File: src/rtl/memory_cycle_pkg.sv
// Shared types and constants for the memory stage: FSM state encoding and load funct3 codes.
// Latency: n/a (declarations only).
// Backpressure: n/a.
package memory_cycle_pkg;

    // Memory-handshake FSM states
    typedef enum logic [1:0] {
        IDLE = 2'd0,
        BUSY = 2'd1,
        GAP  = 2'd2
    } mem_state_e;

    // Load funct3 codes carried in ALUSelect[2:0]
    localparam logic [2:0] LB  = 3'b000;
    localparam logic [2:0] LH  = 3'b001;
    localparam logic [2:0] LW  = 3'b010;
    localparam logic [2:0] LBU = 3'b100;
    localparam logic [2:0] LHU = 3'b101;

endpackage

File: src/rtl/memory_cycle_load_converter.sv
// Load data extension: sign/zero-extends the low byte/half of the raw memory word by funct3.
// Latency: combinational.
// Backpressure: none, pure function of its inputs.
module LoadConverter
    import memory_cycle_pkg::*;
#(
    parameter int XLEN = 32
) (
    input  logic [XLEN-1:0] rawData,
    input  logic [2:0]      aluSelect,
    output logic [XLEN-1:0] outputData
);

    // Pick the lane width and extension mode; data always comes from the low lanes
    always_comb begin
        outputData = rawData;
        case (aluSelect)
            LB:      outputData = {{(XLEN-8){rawData[7]}}, rawData[7:0]};
            LH:      outputData = {{(XLEN-16){rawData[15]}}, rawData[15:0]};
            LW:      outputData = rawData;
            LBU:     outputData = {{(XLEN-8){1'b0}}, rawData[7:0]};
            LHU:     outputData = {{(XLEN-16){1'b0}}, rawData[15:0]};
            default: outputData = rawData;
        endcase
    end

endmodule

File: src/rtl/memory_cycle.sv
// Memory pipeline stage: EX/MEM register, data-memory handshake FSM, load extension, MEM/WB register.
// Latency: one cycle EX/MEM capture, plus memory wait cycles, plus one cycle into MEM/WB.
// Backpressure: StallM holds upstream while a request is outstanding or during the post-access gap.
module memory_cycle
    import memory_cycle_pkg::*;
#(
    parameter int XLEN = 32
) (
    input  logic            clk,
    input  logic            reset,
    input  logic [XLEN-1:0] ALUOutM,
    input  logic [XLEN-1:0] PCPlusImmM,
    input  logic [XLEN-1:0] StoreCounterOutM,
    input  logic [5:0]      ALUSelectM,
    input  logic [4:0]      WriteAddressM,
    input  logic            JtypeM,
    input  logic            RegWriteM,
    input  logic            MemReadM,
    input  logic            MemWriteM,
    input  logic            BranchM,
    output logic            mem_read,
    output logic            mem_write,
    output logic [XLEN-1:0] mem_addr,
    output logic [XLEN-1:0] mem_writedata,
    input  logic [XLEN-1:0] mem_readdata,
    input  logic            mem_busywait,
    output logic            StallM,
    output logic [XLEN-1:0] ALUOutfromM,
    output logic [4:0]      RdM2FU,
    output logic            RegWriteM2FU,
    output logic [XLEN-1:0] PCPlusImmW,
    output logic [XLEN-1:0] ALUOutW,
    output logic [XLEN-1:0] ReadDataW,
    output logic [4:0]      WriteAddressW,
    output logic            RegWriteW,
    output logic            MemReadW,
    output logic            JtypeW,
    output logic            BranchW
);

    // EX/MEM register contents
    logic [XLEN-1:0] aluout_q, pcimm_q, store_q;
    logic [5:0]      alusel_q;
    logic [4:0]      rd_q;
    logic            jtype_q, regwrite_q, memread_q, memwrite_q, branch_q;

    // MEM/WB register contents
    logic [XLEN-1:0] pcimm_w_q, aluout_w_q, rdata_w_q;
    logic [4:0]      rd_w_q;
    logic            regwrite_w_q, memread_w_q, jtype_w_q, branch_w_q;

    mem_state_e      state_q;

    logic            mem_op;
    logic            req;
    logic            done;
    logic            next_is_mem;
    logic [XLEN-1:0] load_data_d;
    logic            unused_sel;

    // Only funct3 drives extension; the upper select bits ride along in EX/MEM unused here
    assign unused_sel = ^alusel_q[5:3];

    LoadConverter #(.XLEN(XLEN)) u_load_conv (
        .rawData    (mem_readdata),
        .aluSelect  (alusel_q[2:0]),
        .outputData (load_data_d)
    );

    // Request strobes, completion and stall; the gap cycle suppresses the request but keeps stalling
    always_comb begin
        mem_op      = memread_q | memwrite_q;
        mem_read    = memread_q  & (state_q != GAP);
        mem_write   = memwrite_q & (state_q != GAP);
        req         = mem_read | mem_write;
        done        = req & ~mem_busywait;
        StallM      = mem_op & ~done;
        next_is_mem = MemReadM | MemWriteM;
    end

    assign mem_addr      = aluout_q;
    assign mem_writedata = store_q;
    assign ALUOutfromM   = aluout_q;
    assign RdM2FU        = rd_q;
    assign RegWriteM2FU  = regwrite_q;

    assign PCPlusImmW    = pcimm_w_q;
    assign ALUOutW       = aluout_w_q;
    assign ReadDataW     = rdata_w_q;
    assign WriteAddressW = rd_w_q;
    assign RegWriteW     = regwrite_w_q;
    assign MemReadW      = memread_w_q;
    assign JtypeW        = jtype_w_q;
    assign BranchW       = branch_w_q;

    // EX/MEM register: capture the execute-stage bundle unless the stage is stalled
    always_ff @(posedge clk) begin
        if (!reset) begin
            aluout_q   <= '0;
            pcimm_q    <= '0;
            store_q    <= '0;
            alusel_q   <= '0;
            rd_q       <= '0;
            jtype_q    <= 1'b0;
            regwrite_q <= 1'b0;
            memread_q  <= 1'b0;
            memwrite_q <= 1'b0;
            branch_q   <= 1'b0;
        end else if (!StallM) begin
            aluout_q   <= ALUOutM;
            pcimm_q    <= PCPlusImmM;
            store_q    <= StoreCounterOutM;
            alusel_q   <= ALUSelectM;
            rd_q       <= WriteAddressM;
            jtype_q    <= JtypeM;
            regwrite_q <= RegWriteM;
            memread_q  <= MemReadM;
            memwrite_q <= MemWriteM;
            branch_q   <= BranchM;
        end
    end

    // Handshake FSM: wait out busywait, then insert one request-low cycle before a following access
    always_ff @(posedge clk) begin
        if (!reset) begin
            state_q <= IDLE;
        end else begin
            case (state_q)
                IDLE: begin
                    if (req && mem_busywait) begin
                        state_q <= BUSY;
                    end else if (done) begin
                        state_q <= next_is_mem ? GAP : IDLE;
                    end
                end
                BUSY: begin
                    if (done) begin
                        state_q <= next_is_mem ? GAP : IDLE;
                    end else if (!req) begin
                        state_q <= IDLE;
                    end
                end
                GAP:     state_q <= IDLE;
                default: state_q <= IDLE;
            endcase
        end
    end

    // MEM/WB register: advance on completion or non-memory ops, otherwise inject a bubble
    always_ff @(posedge clk) begin
        if (!reset) begin
            pcimm_w_q    <= '0;
            aluout_w_q   <= '0;
            rdata_w_q    <= '0;
            rd_w_q       <= '0;
            regwrite_w_q <= 1'b0;
            memread_w_q  <= 1'b0;
            jtype_w_q    <= 1'b0;
            branch_w_q   <= 1'b0;
        end else if (StallM) begin
            regwrite_w_q <= 1'b0;
            memread_w_q  <= 1'b0;
            jtype_w_q    <= 1'b0;
            branch_w_q   <= 1'b0;
        end else begin
            pcimm_w_q    <= pcimm_q;
            aluout_w_q   <= aluout_q;
            rdata_w_q    <= load_data_d;
            rd_w_q       <= rd_q;
            regwrite_w_q <= regwrite_q;
            memread_w_q  <= memread_q;
            jtype_w_q    <= jtype_q;
            branch_w_q   <= branch_q;
        end
    end

endmodule

File: config.mk
export PLATFORM = asap7
export DESIGN_NAME = memory_cycle
export DESIGN_NICKNAME = d
export VERILOG_FILES = /design/src/rtl/memory_cycle_pkg.sv /design/src/rtl/memory_cycle_load_converter.sv /design/src/rtl/memory_cycle.sv
export SDC_FILE = /design/constraint.sdc
export NUM_CORES = 1
export LEC_CHECK = 0
export BUFFER_PORTS_ARGS = -buffer_cell BUFx4_ASAP7_75t_R
export CAP_MARGIN = 20
export CELL_PAD_IN_SITES_DETAIL_PLACEMENT = 1
export CELL_PAD_IN_SITES_GLOBAL_PLACEMENT = 1
export CORE_MARGIN = 1
export CORE_UTILIZATION = 40
export CORNER = WC
export CTS_CLUSTER_DIAMETER = 20
export DETAILED_ROUTE_END_ITERATION = 6
export PLACE_DENSITY = 0.9
export SETUP_SLACK_MARGIN = 5.0
export SYNTH_ARGS = -nofsm -noshare
export SYNTH_HDL_FRONTEND = slang
export SYNTH_HIERARCHICAL = 1
export SYNTH_MINIMUM_KEEP_SIZE = 0
export SYNTH_SLANG_ARGS = --single-unit
File: constraint.sdc
# times in ps, capacitances in fF
create_clock -name clk -period 430 [get_ports clk]
set_input_delay 0 -clock clk [delete_from_list [all_inputs] [get_ports clk]]
set_output_delay 0 -clock clk [all_outputs]
set_load 1 [all_outputs]
# --- Word-level counts from Yosys, hierarchy flattened ---
# Index checks and enable logic that the tools add are counted.
op_classes:
  muxes: 7
  reduce_logical: 5
  n_bitwise: 10
  eq_ne: 7
ops:
  columns: ["operator", "n"]
  rows:
  - ["32-bit one-hot mux with 4 select lines", 1]
  - ["2-bit two-way mux", 5]
  - ["3-bit == test (second input constant)", 2]
  - ["3-bit != test (second input constant)", 2]
  - ["1-bit bitwise AND", 4]
  - ["2-bit one-hot mux with 2 select lines", 1]
  - ["3-bit by 1-bit == test with 1-bit output (second input constant)", 1]
  - ["3-bit zero test", 1]
  - ["1-bit NOT", 3]
  - ["1-bit OR", 3]
  - ["2-bit by 1-bit == test with 1-bit output (second input constant)", 1]
  - ["2-bit zero test", 1]
  - ["2-bit != test (second input constant)", 1]
  - ["2-bit AND reduction", 1]
  - ["2-bit OR reduction", 1]
  - ["1-bit logical AND", 1]
word_totals:
  out_inout_bits: 210
  elab_cells: 48
  register_bits: 216

# --- Longest topological paths before layout ---
# Gate-level depths: netlist of the first run.
logic_depth:
  word_depth: 7
  ltp_mapped: 9

# --- By module ---
# Netlist of the first run, hierarchy kept.
modules_own_cells:
  columns: ["module", "instances", "cells_per_inst", "area_each_um2"]
  rows:
  - ["memory_cycle", 1, 1200, 153.396]
  - ["LoadConverter", 1, 43, 4.738]

# --- Worst setup path after synthesis of the first run ---
# OpenSTA, ideal clock, no wires.
synth_timing:
  path_kind: "register to register"
  startpoint: "register state_q[1]"
  endpoint: "register aluout_q[14], in the netlist ALUOutfromM[14]"
  path_stages_with_launch: 9
  setup_time_ps: 26.9
  path_slack_ps: 50.5
  arrival_time_ps: 352.7
  period_less_slack_ps: 379.5
  required_time_ps: 403.1
  cell_sequence: "DFFHQNx1 > INVx2 > AO21x2 > BUFx6f > NAND2x2 > BUFx12f > BUFx12f > OA211x2 > BUFx6f"
synth_via:
  elab_chain_cells: 6
  word_cells_on_any_way: 7
synth_rtl:
  columns: ["item", "line", "source"]
  rows:
  - ["from (decl)", "memory_cycle.sv:52", "mem_state_e state_q;"]
  - ["from (signal assigned)", "memory_cycle.sv:133", "state_q <= next_is_mem ? GAP : IDLE;"]
  - ["from (signal assigned)", "memory_cycle.sv:138", "state_q <= next_is_mem ? GAP : IDLE;"]
  - ["2-bit != test *", "memory_cycle.sv:73, memory_cycle.sv:74", null]
  - ["1-bit bitwise AND, on equally long branches", "memory_cycle.sv:73, memory_cycle.sv:74", null]
  - ["1-bit OR *", "memory_cycle.sv:75", "req = mem_read | mem_write;"]
  - ["1-bit bitwise AND *", "memory_cycle.sv:76", "done = req & ~mem_busywait;"]
  - ["1-bit NOT *", "memory_cycle.sv:77", "StallM = mem_op & ~done;"]
  - ["1-bit bitwise AND *", "memory_cycle.sv:77", null]
  - ["to (signal assigned)", "memory_cycle.sv:110", "aluout_q <= ALUOutM;"]
  - ["to (decl)", "memory_cycle.sv:42", "logic [XLEN-1:0] aluout_q, pcimm_q, store_q;"]
# Every way passes the cells marked *; elsewhere a longest branch is shown, timed or not.
# A chain may end at the register's enable or synchronous reset.

# --- Final worst setup path of the first run ---
layout_timing:
  startpoint: "register state_q[1]"
  endpoint: "register rdata_w_q[6], in the netlist ReadDataW[6]"
layout_via:
  elab_chain_cells: 6
  word_cells_on_any_way: 7
layout_rtl:
  columns: ["item", "line", "source"]
  rows:
  - ["2-bit != test *", "memory_cycle.sv:73, memory_cycle.sv:74", null]
  - ["1-bit bitwise AND, on equally long branches", "memory_cycle.sv:73, memory_cycle.sv:74", null]
  - ["1-bit OR *", "memory_cycle.sv:75", null]
  - ["1-bit bitwise AND *", "memory_cycle.sv:76", null]
  - ["1-bit NOT *", "memory_cycle.sv:77", null]
  - ["1-bit bitwise AND *", "memory_cycle.sv:77", null]
  - ["to (signal assigned)", "memory_cycle.sv:168", "rdata_w_q <= load_data_d;"]
  - ["to (decl)", "memory_cycle.sv:48", "logic [XLEN-1:0] pcimm_w_q, aluout_w_q, rdata_w_q;"]
# Marked as above.

==> metrics.csv, run 1 <==
metric,value,unit
hold path cells,3,
count of cell types in the netlist,22,
hpwl dp,2.598,mm
Critical Path Start Type,flop,
CP peak stage delay,87,ps
final hold slack,6.376,ps
H-tree Lvls,1,
Final #Nets,1934,
#FFs+latches synth,216,
DRT M2 WL,1.622,mm
share of cells above drive strength 1,0.6290,
placed insts,1434,
total grt overflow,0,
M3 wire len,2.739,mm
XOR/XNOR share of the synthesized area,0,
area delta synth->final,29.97,%
largest net degree at the start of global routing,85,
Pre-antenna DRT Iters,4,
CP Data Required Time,567,ps
Worst-Skew Late Latency,145,ps
Worst Slack Setup Final,-17.84,ps
WP buf/inv,4,
M3 usage,0.2418,
core area,390.6,um2
antenna diode count,0,
final setup fails,20,
pwr dens,6310,mW/mm2
WS Path Type,flop to flop,
final period utilization,1.041,
"setup slack, reg-to-reg",-18,ps
DR WL M4,432,um
Max Cap Viol,0,
largest family of logic cells by synthesized area,buffers and inverters,
vias post-DR,13300,
Tmin final,447.8,ps
crit path DAT,585,ps
Port Buffers,353,
Via-to-Cell Ratio,6.825,
Crit. End Element,flop,
final hold violation count,0,
worst reg2reg path depth,7,
GR Util M4,0.03715,
Worst-Margin Slew,223.0,ps
Fill cells,2779,
Simple-Gate Fraction of Synth Area,0.01245,
number of I/O pins,357,
yosys warns,33,
Worst Path Max Fanout,82,
"Slew Viols, Final",0,
Slew Limit Headroom,0.3033,
Compound-Gate Fraction of Synth Area,0.2915,
Clock Pin Slew Worst Setup and Hold Paths,25,ps
VDD IR max,2105,uV
Worst Min Path Start,reset,
leakage power,2721,nW
worst r2r src,state_q[1]$_SDFFE_PN0P_,
Syn Area/Cell,0.1272,um2
"Seq/Total Area, Yosys",0.3983,
Final Skew,11.30,ps
Iteration-0 DRC Markers,293,
first-pass GRT wire length,6.665,mm
num rows,73,
Hold WC Path Type,input port to flop,
root buf cell,BUFx4,
Placer Congestion,0.5664,
total length of routed wires,5.099,mm
Most Crowded Layer GR,M3,
RSZ-0062 raised after global routing,yes,
number of buffers created by CTS,27,
CTS tree,done,
M2 Resource Use GR,0.2036,
total die area,478.9,um2
vias in the first global route,12160,
Avg WL per Cell,2.616,um
Max Root-Sink Buffers,3,
Reg-to-Reg End,ReadDataW[6]$_SDFFE_PN0N_,
final std cells w/o fill,1949,
Mapped Nets,1390,
detailed-route DRC error count,0,
Total GRT Usage,0.1076,
outcome,"finished, violations left",
die height,21.88,um
Worst path slowest cell,DFFHQNx1,
Antenna Violating Nets Remaining,0,
Crit path max-delay family,compound AO/OA/AOI/OAI gates,
failing checks,setup timing,
hold endpoint,ALUOutfromM[15]$_SDFFE_PN0N_,
Adder-Cell Fraction of Synth Area,0,
Initial Utilization,0.4048,
Netlist Area Pre-Place,158.1,um2
CP cell instances,INVx2 -> AO21x2 -> BUFx3 -> BUFx10 -> AO21x1 -> BUFx2 -> OA211x2,
die span in x,21.88,um
achievable clock frequency,2233,MHz
Cells after Synth,1243,
Sink Count,216,
[per-stage QoR]
step	util	power (W)	area (um2)	TNS [ps]	setup slack (ps)
final	0.5262	0.001297	205.5	-238.3	-17.84
after global placement	0.4215	0.0008561	164.7	0	45.30
after detailed placement	0.4215	0.0008617	164.7	0	32.57
after global routing	0.5262	0.001332	205.5	-157.5	-12.00
after floorplan	-	0.0008411	158.1	0	50.50
after CTS	0.4941	0.001256	193.0	0	10.69
[flip-flops by register name, indices dropped and copies added (netlist names), 2 cells and up]
register,cells
ALUOutfromM,32
state_q,2
PCPlusImmW,32
mem_writedata,32
ALUOutW,32
alusel_q,3
RdM2FU,5
WriteAddressW,5
pcimm_q,32
ReadDataW,32
[what timing repair did]
| item | in CTS | in global routing |
|---|---|---|
| resized for setup | 2 | 13 |
| endpoints found under the hold margin | 155 | 91 |
| setup buffers | 6 | 2 |
| setup endpoints to repair | 1 | 74 |
| pin swaps | 1 | 1 |
| hold buffers | 298 | 164 |
| gates cloned | 1 | 0 |
[worst max path at each step]
| stage | cells past startpoint | start | slack (ps) | endpoint |
|---|---|---|---|---|
| 6_report | 7 | state_q[1]$_SDFFE_PN0P_ | -18 | ReadDataW[6]$_SDFFE_PN0N_ |
| 5_1_grt | 7 | state_q[1]$_SDFFE_PN0P_ | -12 | alusel_q[1]$_SDFFE_PN0N_ |
| 4_1_cts | 8 | state_q[1]$_SDFFE_PN0P_ | 11 | pcimm_q[2]$_SDFFE_PN0N_ |
| 3_5_place_dp | 6 | state_q[1]$_SDFFE_PN0P_ | 33 | mem_writedata[4]$_SDFFE_PN0N_ |
| 3_3_place_gp | 6 | state_q[1]$_SDFFE_PN0P_ | 45 | mem_writedata[19]$_SDFFE_PN0N_ |
| 2_1_floorplan | 8 | state_q[1]$_SDFFE_PN0P_ | 50 | ALUOutfromM[14]$_SDFFE_PN0N_ |
[logic make-up after synthesis]
logic type / count (synthesis)
DFF: 216
AOI/OAI and AO/OA: 447
and+or+nand+nor: 19
buffers and inverters: 561
[per-layer routing]
layer | part of all wire | vias to the layer above
M7 | 0.00078 | -
M6 | 0 | 2
M5 | 0.059 | 2
M4 | 0.085 | 293
M3 | 0.54 | 894
M2 | 0.32 | 7161
M1 | - | 4950
[placed cells by master, fill, tap and decap left out]
cell	instances
AND3x1	4
BUFx5	2
OR2x2	1
INVx2	2
BUFx4	356
AND2x2	3
OAI21x1	1
BUFx8	24
BUFx6f	9
AO21x2	9
OA21x2	5
DFFHQNx1	216
AND4x1	3
INVx1	214
AOI21x1	1
NOR3x2	1
BUFx10	1
BUFx4f	6
BUFx12f	3
OA211x2	207
NOR2x1	4
BUFx3	16
AO22x1	16
BUFx2	488
NAND2x2	1
NAND2x1	2
AO21x1	208
[synthesized netlist by cell type]
master / instances / area (um2)
AND2x2: 3 / 0.2624
AND3x1: 4 / 0.3499
AND4x1: 3 / 0.3062
AO21x1: 208 / 18.20
AO21x2: 9 / 0.9185
AO22x1: 16 / 2.100
AOI21x1: 1 / 0.1166
BUFx12f: 20 / 5.249
BUFx2: 139 / 10.13
BUFx3: 84 / 7.348
BUFx6f: 102 / 14.87
DFFHQNx1: 216 / 62.99
INVx1: 214 / 9.360
INVx2: 2 / 0.1166
NAND2x1: 2 / 0.1750
NAND2x2: 1 / 0.1458
NOR2x1: 4 / 0.3499
NOR3x2: 1 / 0.2916
OA211x2: 207 / 24.14
OA21x2: 5 / 0.5103
OAI21x1: 1 / 0.1166
OR2x2: 1 / 0.08748
[worst min-delay path, cell delays in order]
cell,delay (ps)
BUFx2,19
BUFx5,66
OA211x2,55
[where the power goes]
group | switching, W | internal [W] | leakage [nW]
Sequential | 0.0000143 | 0.000526 | 613
Clock | 0.000167 | 0.000198 | 107
Combinational | 0.000159 | 0.000229 | 2000
Total | 0.000341 | 0.000954 | 2720
[layout make-up]
type	count	area [um2]	share of cell area
Multi-Input combinational cell	466	48.07	0.2339
Inverter	216	9.477	0.04611
Sequential cell	216	62.99	0.3064
Clock buffer	45	6.080	0.02958
Tap cell	146	4.257	0.02071
Timing Repair Buffer	860	74.66	0.3633
Note: power is estimated with default switching activity, not from simulation.
==> run 2: changes to the inputs <==
--- a/config.mk
+++ b/config.mk
@@ -10,11 +10,11 @@
 export CELL_PAD_IN_SITES_DETAIL_PLACEMENT = 1
 export CELL_PAD_IN_SITES_GLOBAL_PLACEMENT = 1
 export CORE_MARGIN = 1
-export CORE_UTILIZATION = 40
+export CORE_UTILIZATION = 37
 export CORNER = WC
 export CTS_CLUSTER_DIAMETER = 20
 export DETAILED_ROUTE_END_ITERATION = 6
-export PLACE_DENSITY = 0.9
+export PLACE_DENSITY = 0.88
 export SETUP_SLACK_MARGIN = 5.0
 export SYNTH_ARGS = -nofsm -noshare
 export SYNTH_HDL_FRONTEND = slang
==> constraint.sdc (replaced) <==
# times in ps, capacitances in fF
create_clock -name clk -period 390 [get_ports clk]
set_input_delay 0 -clock clk [delete_from_list [all_inputs] [get_ports clk]]
set_output_delay 0 -clock clk [all_outputs]
set_load 1 [all_outputs]
==> metrics.csv, run 2 (same netlist as run 1, synthesis figures left out) <==
metric,value,unit,change
outcome,"finished, violations left",,
failing checks,setup timing,,
Via-to-Cell Ratio,6.778,,-0.69%
Antenna Violating Nets Remaining,0,,unchanged
Iteration-0 DRC Markers,318,,+8.5%
vias in the first global route,12400,,+2.0%
CP Data Required Time,513,ps,-54 ps
total die area,514.1,um2,+7.4%
num rows,76,,+4.1%
number of I/O pins,357,,unchanged
most frequent cells in the layout,"BUFx2 (492), BUFx4 (354), DFFHQNx1 (216), INVx1 (213), AO21x1 (208)",,
detailed-route DRC error count,0,,unchanged
Crit. End Element,flop,,
Sink Count,216,,unchanged
Final Skew,12.01,ps,+0.7095 ps
Slew Limit Headroom,0.3583,,+0.05503
RSZ-0062 raised after global routing,yes,,
Setup TNS Final,-95.61,ps,+142.7 ps
antenna diode count,0,,unchanged
largest net degree at the start of global routing,66,,-22%
worst reg2reg path depth,6,,-1
final period utilization,1.019,,-0.02298
WP buf/inv,3,,-1
Placer Congestion,0.5641,,-0.41%
die span in x,22.67,um,+3.6%
root buf cell,BUFx4,,
core area,423.3,um2,+8.4%
CP cell instances,AO21x2 -> NAND2x2 -> BUFx6f -> BUFx5 -> BUFx12f -> OA211x2,,
final core occ,0.4972,,-0.02897
Tmin final,397.2,ps,-50.62 ps
Fill cells,2877,,+3.5%
Worst path slowest cell,DFFHQNx1,,
final hold violation count,0,,unchanged
"Slew Viols, Final",0,,unchanged
Max Root-Sink Buffers,3,,unchanged
number of buffers created by CTS,28,,+3.7%
WS Path Type,flop to flop,,
H-tree Lvls,1,,unchanged
area delta synth->final,33.09,%,
achievable clock frequency,2517,MHz,+13%
VDD IR max,2361,uV,+12%
area of the multi-input gates,48.19,um2,+0.24%
final hold slack,9.009,ps,+2.633 ps
Worst Path Max Fanout,33,,-60%
die height,22.67,um,+3.6%
crit path DAT,520,ps,-65 ps
Clock Pin Slew Worst Setup and Hold Paths,23,ps,-2 ps
"commonest non-fill, non-tap cell in the layout",BUFx2,,
Crit path depth,6,,-1
final setup fails,23,,+15%
Storage cell area,62.99,um2,unchanged
Avg WL per Cell,2.632,um,+0.62%
"Cell Area, Placed",166.2,um2,+0.95%
Total GRT Usage,0.1019,,-0.005712
hpwl dp,2.635,mm,+1.5%
first-pass GRT wire length,6.744,mm,+1.2%
CTS tree,done,,
Max Cap Viol,0,,unchanged
vias post-DR,13420,,+0.89%
Worst-Skew Late Latency,146,ps,about the same
leakage power,2819,nW,+3.6%
Initial Utilization,0.3736,,-0.03125
Pre-antenna DRT Iters,4,,unchanged
CP peak stage delay,96,ps,+9 ps
total grt overflow,0,,unchanged
share of cells above drive strength 1,0.6351,,+0.006169
hold path cells,6,,+3
Worst Slack Setup Final,-7.221,ps,+10.62 ps
Hold WC Path Type,input port to flop,,
total length of routed wires,5.212,mm,+2.2%
Tot Pwr,0.001517,W,+17%
Port Buffers,353,,unchanged
Final #Nets,1954,,+1.0%
Worst-Margin Slew,205.3,ps,-17.61 ps
pwr dens,7207,mW/mm2,+14%
Crit path max-delay family,buffers and inverters,,
design area,210.5,um2,+2.4%
Critical Path Start Type,flop,,
## run 2: cell count changes in the layout (fill, tap and decap cells not counted), sizes merged
cell and change:
BUF +25
## run 2: timing repair
item                                   CTS  global route
setup buffers                            3             0
setup endpoints to repair                1           108
endpoints found under the hold margin  158           112
gates resized for setup                  3            25
pin swaps                                0             1
hold buffers                           301           176
gates cloned                             0             1
## run 2: metrics by stage
stage	setup slack, ps	cells
floorplan	10.50	1243
global route	-14.64	1980
CTS	2.029	1803
global placement	26.72	1449
finish	-7.221	1980
detailed placement	21.97	1449
## run 2: power breakdown
| part | switching [W] | internal [W] | leakage (nW) |
|---|---|---|---|
| Sequential | 0.0000160 | 0.000580 | 613 |
| Clock | 0.000193 | 0.000293 | 145 |
| Combinational | 0.000177 | 0.000255 | 2060 |
## run 2: layer usage
layer / track usage / vias up / wire length, um
M7: 0 / - / 0
M6: 0.0001217 / 0 / 0
M5: 0.03440 / 4 / 324
M4: 0.02993 / 287 / 432
M3: 0.2323 / 898 / 2833
M2: 0.1943 / 7236 / 1621
M1: - / 4996 / -
## run 2: final timing paths
check | to | slack (ps) | startpoint
max | ReadDataW[13]$_SDFFE_PN0N_ | -7 | state_q[0]$_SDFFE_PN0P_
min | ReadDataW[4]$_SDFFE_PN0N_ | 9 | mem_readdata[4]
max reg2reg | ReadDataW[13]$_SDFFE_PN0N_ | -7 | state_q[0]$_SDFFE_PN0P_
min reg2reg | JtypeW$_SDFF_PP0_ | 84 | jtype_q$_SDFFE_PN0N_
## run 2: cell type report
class,instances,area share
clock buffer,51,0.03741
tap,152,0.02106
sequential,216,0.2993
inverter,216,0.04517
timing repair buffer,879,0.3681
multi-input combinational,466,0.2290
## run 2: worst reg2reg max path: stages, from the launching register on
cell,delay (ps)
DFFHQNx1,96
AO21x2,56
NAND2x2,21
BUFx6f,29
BUFx5,49
BUFx12f,53
OA211x2,70
==> run 3: changes to the inputs <==
--- a/config.mk
+++ b/config.mk
@@ -21,3 +21,4 @@
 export SYNTH_HIERARCHICAL = 1
 export SYNTH_MINIMUM_KEEP_SIZE = 0
 export SYNTH_SLANG_ARGS = --single-unit
+export TNS_END_PERCENT = 1
==> constraint.sdc (replaced) <==
# times in ps, capacitances in fF
create_clock -name clk -period 320 [get_ports clk]
set_input_delay 0 -clock clk [delete_from_list [all_inputs] [get_ports clk]]
set_output_delay 0 -clock clk [all_outputs]
set_load 1 [all_outputs]
==> metrics.csv, run 3 (same netlist as run 1, synthesis figures left out) <==
metric,value,unit,change
outcome,"finished, violations left",,
failing checks,setup timing,,
"Cell Area, Placed",166.0,um2,-0.16%
Worst Path Max Fanout,43,,+30%
Storage cell area,62.99,um2,unchanged
Worst Slack Setup Final,-71.23,ps,-64.01 ps
Int Power,0.001312,W,+16%
die height,22.67,um,unchanged
design area,212.1,um2,+0.76%
Fill cells,2933,,+1.9%
Avg WL per Cell,2.704,um,+2.7%
hpwl dp,2.647,mm,+0.45%
M3 usage,0.2401,,+0.007748
area of the multi-input gates,48.13,um2,-0.12%
number of I/O pins,357,,unchanged
leakage power,2839,nW,+0.69%
Slew Limit Headroom,0.4779,,+0.1196
M2 Resource Use GR,0.1897,,-0.004662
Sink Count,216,,unchanged
Placer Congestion,0.5608,,-0.59%
vias post-DR,13540,,+0.91%
final period utilization,1.223,,+0.2041
Sequential Power Share,0.407,,+0.014
pwr dens,8439,mW/mm2,+17%
final hold violation count,0,,unchanged
"commonest non-fill, non-tap cell in the layout",BUFx2,,
Most Crowded Layer GR,M3,,
num rows,76,,unchanged
RSZ-0062 raised after global routing,yes,,
Iteration-0 DRC Markers,233,,-27%
Tot Pwr,0.001790,W,+18%
Hold WC Path Type,input port to flop,,
Initial Utilization,0.3736,,unchanged
GR Util M4,0.03214,,+0.002208
CP Data Required Time,441,ps,-71 ps
Worst-Skew Late Latency,149,ps,+3 ps
Worst-Margin Slew,167.1,ps,-38.27 ps
Final #Nets,1983,,+1.5%
Antenna Violating Nets Remaining,0,,unchanged
Pre-antenna DRT Iters,4,,unchanged
H-tree Lvls,1,,unchanged
sw power,0.0004750,W,+23%
share of cells above drive strength 1,0.6577,,+0.02256
final std cells w/o fill,2007,,+1.4%
final setup fails,215,,+830%
combinational share of power,0.298,,+0.012
total length of routed wires,5.427,mm,+4.1%
root buf cell,BUFx4,,
area delta synth->final,34.10,%,
total grt overflow,0,,unchanged
core area,423.3,um2,unchanged
"setup slack, reg-to-reg",-71,ps,-64 ps
final hold slack,9.505,ps,+0.4957 ps
detailed-route DRC error count,0,,unchanged
Total GRT Usage,0.1042,,+0.002297
Max Cap Viol,0,,unchanged
VDD IR max,3230,uV,+37%
Clk network pwr share,0.295,,-0.026
die span in x,22.67,um,unchanged
Via-to-Cell Ratio,6.748,,-0.45%
largest net degree at the start of global routing,58,,-12%
placed insts,1447,,-0.14%
vias in the first global route,12410,,+0.016%
"Slew Viols, Final",0,,unchanged
WS Path Type,flop to flop,,
antenna diode count,0,,unchanged
first-pass GRT wire length,6.797,mm,+0.79%
Tmin final,391.2,ps,-5.990 ps
total die area,514.1,um2,unchanged
Critical Path Start Type,flop,,
CTS tree,done,,
crit path DAT,513,ps,-7 ps
Crit. End Element,flop,,
sw frac,0.2655,,+0.01114
Final Skew,13.15,ps,+1.141 ps
achievable clock frequency,2556,MHz,+1.5%
Clock Pin Slew Worst Setup and Hold Paths,25,ps,about the same
Setup TNS Final,-12423,ps,"-12,328 ps"
Max Root-Sink Buffers,3,,unchanged
Port Buffers,353,,unchanged
number of buffers created by CTS,28,,unchanged
most frequent cells in the layout,"BUFx2 (530), BUFx4 (335), DFFHQNx1 (216), AO21x1 (208), OA211x2 (207)",,
-- run 3: cell types whose count changed in the layout (fill, tap and decap cells not counted), sizes merged --
cell / previous run / this run
BUF: 930 / 955
INV: 216 / 218
-- run 3: layout make-up --
type | count | area share
Tap cell | 152 | 0.02090
Inverter | 216 | 0.04710
Multi-Input combinational cell | 466 | 0.2270
Sequential cell | 216 | 0.2970
Clock buffer | 47 | 0.03094
Clock inverter | 2 | 0.0006875
Timing Repair Buffer | 908 | 0.3764
-- run 3: power groups by stage --
stage,Combinational [W],Clock [W],Sequential (W)
finish,0.000533,0.000527,0.000729
global route,0.000554,0.000551,0.000731
CTS,0.000477,0.000524,0.000724
detailed placement,0.000419,0,0.000744
global placement,0.000413,0,0.000743
floorplan,0.000387,0,0.000742
-- run 3: path summary, 6_finish.rpt --
kind / endpoint / cells past startpoint / startpoint
min reg2reg: BranchW$_SDFF_PP0_ / 2 / branch_q$_SDFFE_PN0N_
max reg2reg: ALUOutfromM[30]$_SDFFE_PN0N_ / 6 / state_q[1]$_SDFFE_PN0P_
min: RdM2FU[3]$_SDFFE_PN0N_ / 6 / WriteAddressM[3]
max: ALUOutfromM[30]$_SDFFE_PN0N_ / 6 / state_q[1]$_SDFFE_PN0P_
-- run 3: timing repair --
item,CTS,global route
gates resized for setup,25,58
setup buffers,4,1
setup endpoints to repair,223,281
cloned,2,0
hold endpoints to repair,157,115
hold buffers,302,202
pin swaps,2,1
-- run 3: through the flow --
step / worst slack [ps] / utilization
after global placement: -37.55 / 0.3921
after detailed placement: -38.01 / 0.3921
after CTS: -74.28 / 0.4634
after floorplan: -59.50 / -
after global routing: -87.76 / 0.5010
final: -71.23 / 0.5010
-- run 3: critical path, stage by stage, from the launching register on --
cell and delay [ps]:
DFFHQNx1 87, INVx2 18, AO21x2 43, NAND2x2 26, BUFx2 54, BUFx10 53, OA211x2 58
-- run 3: per-layer routing --
metal	share of wire	routed length, um
M3	0.55	2968
M7	0	0
M4	0.081	438
M2	0.30	1639
M5	0.070	381
M6	0	0
